==> src/rtl/light_uart_tx_scheduler.sv <==
// Round-robin UART transmit scheduler: grants one of NUM_PORTS byte requesters and serialises
// start + CHAR_WIDTH data (LSB first) + STOP_BITS stop bits, then an optional idle gap.
module light_uart_tx_scheduler #(
  parameter int unsigned NUM_PORTS  = 4,
  parameter int unsigned CHAR_WIDTH = 8,
  parameter int unsigned STOP_BITS  = 3
) (
  input  logic                              i_clk,
  input  logic                              i_reset,
  input  logic [NUM_PORTS-1:0]              i_req,
  input  logic [NUM_PORTS*CHAR_WIDTH-1:0]   i_data,
  output logic [NUM_PORTS-1:0]              o_gnt,
  input  logic                              i_cts,
  input  logic [31:0]                       i_dbr,
  input  logic [7:0]                        i_gap_bits,
  output logic                              o_txd,
  output logic                              o_busy,
  output logic [$clog2(NUM_PORTS)-1:0]      o_active_port
);

  localparam int unsigned PtrW = $clog2(NUM_PORTS);
  localparam int unsigned IdxW = (CHAR_WIDTH > 1) ? $clog2(CHAR_WIDTH) : 1;

  typedef enum logic [2:0] {StIdle, StStart, StData, StStop, StGap} state_e;

  state_e                r_state, w_state_d;
  logic [15:0]           r_cnt, w_cnt_d, r_cpb, w_cpb;
  logic [7:0]            r_bit, w_bit_d, r_gap;
  logic [CHAR_WIDTH-1:0] r_byte, w_byte;
  logic [PtrW-1:0]       r_rr_ptr, r_active, w_winner, w_next_ptr;
  logic                  r_txd, w_txd_d, w_grant, w_found, w_done;
  logic                  w_unused;

  assign w_unused = ^i_dbr[31:12];
  assign w_cpb    = (i_dbr[11:0] == 12'd0) ? 16'd16 : {i_dbr[11:0], 4'b0000};
  assign w_done   = (r_cnt == 16'd0);

  // First requester at or after the round-robin pointer, searching upward with wrap.
  always_comb begin
    int unsigned idx;
    idx      = 0;
    w_found  = 1'b0;
    w_winner = '0;
    for (int unsigned i = 0; i < NUM_PORTS; i++) begin
      idx = (32'(r_rr_ptr) + i) % NUM_PORTS;
      if (!w_found && i_req[idx[PtrW-1:0]]) begin
        w_found  = 1'b1;
        w_winner = idx[PtrW-1:0];
      end
    end
  end

  always_comb begin
    w_byte = '0;
    for (int unsigned k = 0; k < NUM_PORTS; k++) begin
      if (w_winner == PtrW'(k)) w_byte = i_data[k*CHAR_WIDTH +: CHAR_WIDTH];
    end
  end

  assign w_next_ptr = (w_winner == PtrW'(NUM_PORTS - 1)) ? '0 : w_winner + 1'b1;
  // Reset gating keeps gnt low while the state register is forced to idle.
  assign w_grant    = (r_state == StIdle) && !i_reset && !i_cts && w_found;

  always_ff @(posedge i_clk or posedge i_reset) begin
    if (i_reset) r_state <= StIdle;
    else         r_state <= w_state_d;
  end

  always_comb begin
    w_state_d = r_state;
    case (r_state)
      StIdle:  if (w_grant) w_state_d = StStart;
      StStart: if (w_done) w_state_d = StData;
      StData:  if (w_done && r_bit == 8'(CHAR_WIDTH - 1)) w_state_d = StStop;
      StStop:  if (w_done && r_bit == 8'(STOP_BITS - 1)) begin
                 w_state_d = (r_gap == 8'd0) ? StIdle : StGap;
               end
      StGap:   if (w_done && r_bit == r_gap - 8'd1) w_state_d = StIdle;
      default: w_state_d = StIdle;
    endcase
  end

  always_comb begin
    w_cnt_d = r_cnt;
    w_bit_d = r_bit;
    if (r_state == StIdle) begin
      if (w_grant) begin
        w_cnt_d = w_cpb - 16'd1;
        w_bit_d = '0;
      end
    end else begin
      w_cnt_d = w_done ? r_cpb - 16'd1 : r_cnt - 16'd1;
      if (w_state_d != r_state) w_bit_d = '0;
      else if (w_done)          w_bit_d = r_bit + 8'd1;
    end
  end

  // txd is registered, so its next value follows the next state and bit index.
  always_comb begin
    o_gnt = '0;
    if (w_grant) o_gnt[w_winner] = 1'b1;
    o_busy = (r_state != StIdle);
    case (w_state_d)
      StStart: w_txd_d = 1'b0;
      StData:  w_txd_d = r_byte[w_bit_d[IdxW-1:0]];
      default: w_txd_d = 1'b1;
    endcase
  end

  always_ff @(posedge i_clk or posedge i_reset) begin
    if (i_reset) begin
      r_cnt    <= '0;
      r_bit    <= '0;
      r_cpb    <= 16'd16;
      r_gap    <= '0;
      r_byte   <= '0;
      r_rr_ptr <= '0;
      r_active <= '0;
      r_txd    <= 1'b1;
    end else begin
      r_cnt <= w_cnt_d;
      r_bit <= w_bit_d;
      r_txd <= w_txd_d;
      if (w_grant) begin
        r_cpb    <= w_cpb;
        r_gap    <= i_gap_bits;
        r_byte   <= w_byte;
        r_rr_ptr <= w_next_ptr;
        r_active <= w_winner;
      end
    end
  end

  assign o_txd         = r_txd;
  assign o_active_port = r_active;

endmodule

==> config.mk <==
export PLATFORM = asap7
export DESIGN_NAME = light_uart_tx_scheduler
export DESIGN_NICKNAME = d
export VERILOG_FILES = /design/src/rtl/light_uart_tx_scheduler.sv
export SDC_FILE = /design/constraint.sdc
export NUM_CORES = 1
export LEC_CHECK = 0
export BUFFER_PORTS_ARGS = -buffer_cell BUFx3_ASAP7_75t_R
export CAP_MARGIN = 10
export CORE_MARGIN = 2.5
export CORE_UTILIZATION = 57
export CORNER = TC
export DETAILED_ROUTE_END_ITERATION = 10
export GPL_ROUTABILITY_DRIVEN = 0
export PLACE_DENSITY = 0.82
export SLEW_MARGIN = 20
export SYNTH_ARGS = -nofsm -noshare
export SYNTH_HDL_FRONTEND = slang
export SYNTH_SLANG_ARGS = --single-unit
==> constraint.sdc <==
# times in ps, capacitances in fF
create_clock -name i_clk -period 570 [get_ports i_clk]
set_clock_uncertainty 10 [all_clocks]
set_input_delay 28.5 -clock i_clk [delete_from_list [all_inputs] [get_ports i_clk]]
set_output_delay 28.5 -clock i_clk [all_outputs]
set_load 2 [all_outputs]
==> results of run 1 <==
==> critical path: cells and delay by family (launching register included) <==
family          cells  cell delay, ps
compound gates      6             177
simple gates        4             206
flops               1              91
==> registers in the layout (all words and copies together) (netlist names) <==
signal and flops:
o_txd 1, r_gap 8, r_state 3, r_cpb 12, o_active_port 2, r_rr_ptr 2, r_byte 8, r_cnt 16
r_bit 8
==> power by group through the flow <==
| stage | Sequential, W | Clock [W] | Combinational [W] |
|---|---|---|---|
| floorplan | 0.0000889 | 0 | 0.0000157 |
| global placement | 0.0000887 | 0 | 0.0000272 |
| detailed placement | 0.0000887 | 0 | 0.0000276 |
| CTS | 0.0000856 | 0.0000893 | 0.0000327 |
| global route | 0.0000855 | 0.0000936 | 0.0000354 |
| finish | 0.0000856 | 0.0000884 | 0.0000338 |
==> cell families (layout without fill, tap and decap cells) <==
family | count (synthesis) | after routing | synth area share (%)
flip-flops | 60 | 60 | 36.2
AND/OR/NAND/NOR | 156 | 156 | 23.8
other | 1 | 60 | 0.0695
XOR/XNOR | 31 | 31 | 7.90
buffers and inverters | 68 | 176 | 6.68
AO/OA/AOI/OAI | 140 | 140 | 25.4
==> area by class of cell <==
cell class                 instances  share of cell area [%]
inverter                          42                    2.43
clock inverter                     2                   0.209
clock buffer                      14                    1.85
timing repair buffer             118                    12.7
tap                               76                    2.89
tie                               60                    3.42
sequential                        60                    29.7
multi-input combinational        327                    46.9
==> worst min path at each step <==
stage,depth (start not counted),endpoint,slack (ps),startpoint
3_3_place_gp,2,r_gap[1]$_DFFE_PP0P_,44,i_gap_bits[1]
5_1_grt,4,r_gap[1]$_DFFE_PP0P_,0.5,i_gap_bits[1]
2_1_floorplan,1,r_cpb[10]$_DFFE_PP0P_,29,i_dbr[6]
4_1_cts,4,r_gap[0]$_DFFE_PP0P_,2,i_gap_bits[0]
3_5_place_dp,2,r_gap[7]$_DFFE_PP0P_,45,i_gap_bits[7]
6_report,5,r_byte[7]$_DFFE_PP0P_,5,i_data[7]
==> layer usage <==
metal  GRT usage [%]  wire length (um)  up-vias
M7                 0                 0        -
M6                 0                 0        0
M5              3.56               112        0
M4              2.34               153       86
M3              14.2               699      344
M2              14.2               453     2670
M1                 -                 -     1865
==> cell usage after synthesis, types with 2 or more instances <==
cell and count:
NAND3x1_ASAP7_75t_R 4, OR5x1_ASAP7_75t_R 3, BUFx6f_ASAP7_75t_R 6, AO22x1_ASAP7_75t_R 4, AO222x2_ASAP7_75t_R 3, OA211x2_ASAP7_75t_R 12, AND5x1_ASAP7_75t_R 4, XOR2x2_ASAP7_75t_R 8
OAI21x1_ASAP7_75t_R 10, BUFx2_ASAP7_75t_R 19, AOI211x1_ASAP7_75t_R 2, NOR3x1_ASAP7_75t_R 4, AND2x2_ASAP7_75t_R 29, OAI22x1_ASAP7_75t_R 2, INVx1_ASAP7_75t_R 41, AO221x1_ASAP7_75t_R 6
AO21x1_ASAP7_75t_R 30, OR4x1_ASAP7_75t_R 4, AOI21x1_ASAP7_75t_R 17, OR3x1_ASAP7_75t_R 19, AND4x1_ASAP7_75t_R 11, OR2x2_ASAP7_75t_R 16, NOR2x1_ASAP7_75t_R 14, AND3x1_ASAP7_75t_R 14
OA221x2_ASAP7_75t_R 2, OA21x2_ASAP7_75t_R 46, NAND2x1_ASAP7_75t_R 29, AND4x2_ASAP7_75t_R 3, XNOR2x2_ASAP7_75t_R 23, DFFASRHQNx1_ASAP7_75t_R 60
==> through the flow <==
| step | std cells | hold WS, ps | instance area (um2) |
|---|---|---|---|
| 3_5_place_dp | 637 | 44.5 | 71.7 |
| 5_1_grt | 699 | 0.503 | 76.6 |
| 2_1_floorplan | 515 | 29.2 | 65.5 |
| 6_report | 699 | 5.37 | 76.6 |
| 3_3_place_gp | 637 | 44.5 | 71.7 |
| 4_1_cts | 694 | 2.43 | 76.3 |
==> run summary, run 1 <==
==================================================================================
Outcome                                                                  completed
Pin count of the biggest net entering global routing                            53
Power density over the cells                                           2710 nW/um2
Synthesis-to-layout area growth                                              21.9%
H-tree lvl count                                                                 3
TritonCTS clock tree                                                         built
DP Wirelength                                                              1060 um
Setup repair after global routing missed its margin                          false
Finish-stage setup viols                                                         0
Internal power                                                          0.000147 W
Final worst-path cycle share                                                 89.2%
Cell type with the highest aggregate area in the netlist              DFFASRHQNx1_ASAP7_75t_R
Worst setup slack before clock tree synthesis                              75.7 ps
R2R cell count                                                                  10
Nets@finish                                                                    697
WL final                                                                   1420 um
Maximum fanout count along the critical path                                    14
Peak clock frequency supported by timing                                  1970 MHz
Initial standard-cell utilization of the core                                58.8%
First-pass GRT wire length                                                 2250 um
CTS Root Buffer Type                                                  BUFx2_ASAP7_75t_R
Gr usage total                                                               7.04%
Most frequent CP cell                                                 AND4x2_ASAP7_75t_R
Worst setup margin                                                         61.6 ps
Top cells by area in the synthesized netlist                          DFFASRHQNx1_ASAP7_75t_R, OA21x2_ASAP7_75t_R, XNOR2x2_ASAP7_75t_R
Resized Gates After CTS                                                          0
Share of cells above drive strength 1                                        45.9%
Worst slew margin relative to its limit                                      49.2%
Commonest cells after routing, fill and taps aside                    BUFx3_ASAP7_75t_R, DFFASRHQNx1_ASAP7_75t_R, TIEHIx1_ASAP7_75t_R
First-pass iteration count of the detailed router                                4
Worst Setup SP                                                        r_cnt[0]$_DFFE_PP0P_
Synth async-reset ratio                                                       100%
Clock buffers created by TritonCTS                                               9
Switching part of the total                                                  29.4%
Post-synthesis cell type count                                                  41
Hold-fix buffer count after cts                                                 41
Deepest clock path buffer count                                                  2
Max cap viols                                                                    0
YS warnings                                                                      1
Clock tree sinks                                                                60
Vias after detailed routing                                                   4965
Number of vias per cell after detailed routing                                7.10
Worst setup path category                                             flip-flop to flip-flop
Highest cell delay on the worst timing path                                  91 ps
Proportion of power drawn by the clock network                               42.5%
DIE WIDTH                                                                  15.5 um
CP Capture Type                                                          flip-flop
Synth Instances                                                                456
Net Sw Power                                                           0.0000612 W
Final cell utilization of the core                                           71.7%
Register-to-register path setup slack                                        62 ps
FILL cells                                                                     537
RR Endpoint                                                           o_txd$_DFF_PP1_
Final Hold Violating Endpoints                                                   0
Critical path's slowest cell                                          DFFASRHQNx1_ASAP7_75t_R
Arrival time of the worst setup path                                        543 ps
Remaining number of nets flagged by the antenna check after routing              0
Per-instance average area after synthesis                                0.138 um2
R2r startpoint                                                        r_cnt[0]$_DFFE_PP0P_
Total count of max-transition violations in the final report                     0
Type of origin of the critical path                                      flip-flop
Mapped cell area                                                          62.9 um2
Crit path time final                                                        508 ps
Total Power                                                             0.000208 W
Post-Route Setup TNS                                                          0 ps
Port Buffers                                                                    66
DIE AREA                                                                   240 um2
Leakage component of the power                                             69.3 nW
Clock Pin Slew Worst Setup and Hold Paths                                    33 ps
Total area of multi-input combinational cells                             35.9 um2
Clock latency reported for the late side of the worst-skew pair              64 ps
Yosys top cell area share                                                    36.2%
DR WL/cell                                                                 2.03 um
Register area                                                             22.7 um2
Row count                                                                       38
Final routed DRC violation total                                                 0
Max IR drop VDD                                                            1.21 mV
Number of buffers added for setup after CTS                                      0
Tightest Pin Transition                                                     163 ps
Worst min-delay path class                                            primary input to flip-flop
# IOs                                                                           87
Combinational share of power                                                 16.3%
Most common cell after layout, fill and taps aside                    BUFx3_ASAP7_75t_R
Proportion of synthesized chip area in sequential cells                      36.2%
Vias in the first global route                                                4604
Cell-by-cell trace of the critical path                               AND4x2 -> AND4x2 -> AND5x2 -> AOI211x1 -> AND4x1 -> AO33x2 -> OA21x2 -> OA221x2 -> OAI21x1 -> OA211x2
Count of state elements after synthesis                                         60
Sequential Power Share                                                       41.2%
1st-iter DRT viols                                                             129
Dominant synthesized flop cell                                        DFFASRHQNx1_ASAP7_75t_R
Required time worst endpoint                                                604 ps
Capture point of the worst path                                       o_txd$_DFF_PP1_
Area of the core                                                           107 um2
Antenna cells                                                                    0
Congestion Overflow GR                                                           0
Height of the die                                                          15.5 um
==================================================================================
Note: power is estimated with default switching activity, not from simulation.
==> inputs of run 2 (changes only) <==
Settings changed: CTS_BUF_LIST from default to BUFx8_ASAP7_75t_R BUFx16f_ASAP7_75t_R.
==> run 2 against run 1 <==
Against the previous run:
- sequential power increased by 1%
- via count decreased by 2.1%
- register-to-register slack improved by 6 ps
- largest cell class unchanged
==> run summary, run 2 (same netlist as run 1, synthesis figures left out) <==
==================================================================================
First-pass iteration count of the detailed router                                4   unchanged
Total area of multi-input combinational cells                             35.9 um2   unchanged
H-tree lvl count                                                                 3   unchanged
CP Capture Type                                                          flip-flop
Clock Pin Slew Worst Setup and Hold Paths                                    15 ps   -18 ps
Hold path start                                                       i_gap_bits[2]
Power density over the cells                                           2960 nW/um2   +9.3%
Maximum fanout count along the critical path                                    14   unchanged
Remaining number of nets flagged by the antenna check after routing              0   unchanged
First-pass GRT wire length                                                 2180 um   -3.0%
Tightest Pin Transition                                                     161 ps   -1.58 ps
Max cap viols                                                                    0   unchanged
Deepest clock path buffer count                                                  2   unchanged
Worst min-delay path class                                            primary input to flip-flop
Clock tree sinks                                                                60   unchanged
Commonest cells after routing, fill and taps aside                    BUFx3_ASAP7_75t_R, DFFASRHQNx1_ASAP7_75t_R, TIEHIx1_ASAP7_75t_R
Pin count of the biggest net entering global routing                            53   unchanged
Worst slew margin relative to its limit                                      49.7%   +0.49 points
Synthesis-to-layout area growth                                              18.7%
Row count                                                                       38   unchanged
RR Endpoint                                                           o_txd$_DFF_PP1_
DIE WIDTH                                                                  15.5 um   unchanged
DP Wirelength                                                              1060 um   unchanged
Max IR drop VDD                                                            1.46 mV   +21%
Antenna cells                                                                    0   unchanged
Endpoint of the worst hold-timing path                                r_gap[2]$_DFFE_PP0P_
DIE AREA                                                                   240 um2   unchanged
Share of cells above drive strength 1                                        42.5%   -3.4 points
Register area                                                             22.7 um2   unchanged
Post-route M2 wirelength                                                    447 um   -1.3%
FILL cells                                                                     556   +3.5%
Crit path time final                                                        503 ps   -5.76 ps
Post-Route Setup TNS                                                          0 ps   unchanged
Leakage component of the power                                             67.7 nW   -2.3%
R2R cell count                                                                  10   unchanged
Peak clock frequency supported by timing                                  1990 MHz   +1.1%
Registers with the most flip-flops                                    r_cnt x16, r_cpb x12
Nets@finish                                                                    664   -4.7%
Clock buffers created by TritonCTS                                               9   unchanged
Clock latency reported for the late side of the worst-skew pair              55 ps   -9 ps
Final cell utilization of the core                                           69.8%   -1.9 points
Setup repair after global routing missed its margin                          false
Initial standard-cell utilization of the core                                58.8%   unchanged
Required time worst endpoint                                                595 ps   -9 ps
Finish-stage setup viols                                                         0   unchanged
Total length of routed M4 wires                                             146 um   -4.6%
R2r startpoint                                                        r_cnt[0]$_DFFE_PP0P_
Worst setup path category                                             flip-flop to flip-flop
Height of the die                                                          15.5 um   unchanged
Final Hold Violating Endpoints                                                   0   unchanged
Final worst-path cycle share                                                 88.2%   -1.0 points
Area of the core                                                           107 um2   unchanged
DR WL/cell                                                                 2.06 um   +1.4%
Worst setup slack before clock tree synthesis                              75.7 ps   unchanged
Register-to-register path setup slack                                        67 ps   +6 ps
Gr usage total                                                               6.88%   -0.16 points
Arrival time of the worst setup path                                        527 ps   -15 ps
WL final                                                                   1370 um   -3.4%
Vias after detailed routing                                                   4863   -2.1%
1st-iter DRT viols                                                             111   -14%
Vias in the first global route                                                4433   -3.7%
Total count of max-transition violations in the final report                     0   unchanged
Type of origin of the critical path                                      flip-flop
Worst Hold Path Cells                                                            3   -2
Number of buffers added for setup after CTS                                      0   unchanged
Number of vias per cell after detailed routing                                7.30   +2.8%
Worst setup margin                                                         67.3 ps   +5.76 ps
# IOs                                                                           87   unchanged
Sum of M3 wire segment lengths after detailed routing                       658 um   -5.9%
Final routed DRC violation total                                                 0   unchanged
Largest Register                                                             r_cnt
Max FFs per register                                                            16   unchanged
Port Buffers                                                                    66   unchanged
CTS Root Buffer Type                                                  BUFx8_ASAP7_75t_R
Congestion Overflow GR                                                           0   unchanged
Outcome                                                                  completed
TritonCTS clock tree                                                         built
Most common cell after layout, fill and taps aside                    BUFx3_ASAP7_75t_R
==================================================================================
[run 2: changes by cell type in the layout (fill, tap and decap cells not counted), sizes merged]
cell | previous run | this run
INV | 44 | 49
BUF | 132 | 94
[run 2: where the power goes]
group / switching [W] / total [W] / internal (W)
clock: 0.0000486 / 0.000105 / 0.0000567
sequential: 0 / 0.0000867 / 0.0000866
combinational: 0.0000140 / 0.0000293 / 0.0000153
total: 0.0000626 / 0.000221 / 0.000159
[run 2: worst max path at each step]
| stage | startpoint | end | slack (ps) | cells after the start |
|---|---|---|---|---|
| after floorplan | r_gap[1]$_DFFE_PP0P_ | o_txd$_DFF_PP1_ | 117 | 12 |
| after global placement | r_cnt[0]$_DFFE_PP0P_ | o_txd$_DFF_PP1_ | 83 | 10 |
| after detailed placement | r_cnt[0]$_DFFE_PP0P_ | o_txd$_DFF_PP1_ | 76 | 10 |
| after CTS | r_cnt[0]$_DFFE_PP0P_ | o_txd$_DFF_PP1_ | 73 | 10 |
| after global routing | r_cnt[0]$_DFFE_PP0P_ | o_txd$_DFF_PP1_ | 58 | 10 |
| final | r_cnt[0]$_DFFE_PP0P_ | o_txd$_DFF_PP1_ | 67 | 10 |
[run 2: per-layer routing]
metal	vias to the layer above	global-route usage [%]	share of wire, %
M1	1799	-	-
M2	2631	13.9	33
M3	337	13.4	48
M4	92	2.56	11
M5	4	3.87	8.6
M6	0	0	0
M7	-	0	0
[run 2: final cells by class]
cell class | count | area share, %
clock buffers | 9 | 2.11
clock inverters | 7 | 0.566
inverters | 42 | 2.50
multi-input cells | 327 | 48.1
flip-flops and latches | 60 | 30.5
well taps | 76 | 2.97
tie cells | 60 | 3.51
repair buffers | 85 | 9.78
[run 2: timing repair]
action / in CTS / in global routing
hold buffers: 13 / 0
hold endpoints to repair: 40 / 0
resized for setup: 0 / 0
[run 2: critical path: stages (launching register included)]
cell	delay, ps
DFFASRHQNx1_ASAP7_75t_R	85
AND4x2_ASAP7_75t_R	59
AND4x2_ASAP7_75t_R	69
AND5x2_ASAP7_75t_R	49
AOI211x1_ASAP7_75t_R	20
AND4x1_ASAP7_75t_R	29
AO33x2_ASAP7_75t_R	54
OA21x2_ASAP7_75t_R	32
OA221x2_ASAP7_75t_R	33
OAI21x1_ASAP7_75t_R	12
OA211x2_ASAP7_75t_R	28
[run 2: metrics by stage]
step                      hold slack [ps]  total power, W  std cells  area [um2]
after floorplan                      29.2        0.000105        515        65.5
after global placement               44.5        0.000116        637        71.7
after detailed placement             44.5        0.000116        637        71.7
after CTS                            2.61        0.000222        666        74.7
after global routing                0.894        0.000228        666        74.7
final                                2.57        0.000221        666        74.7
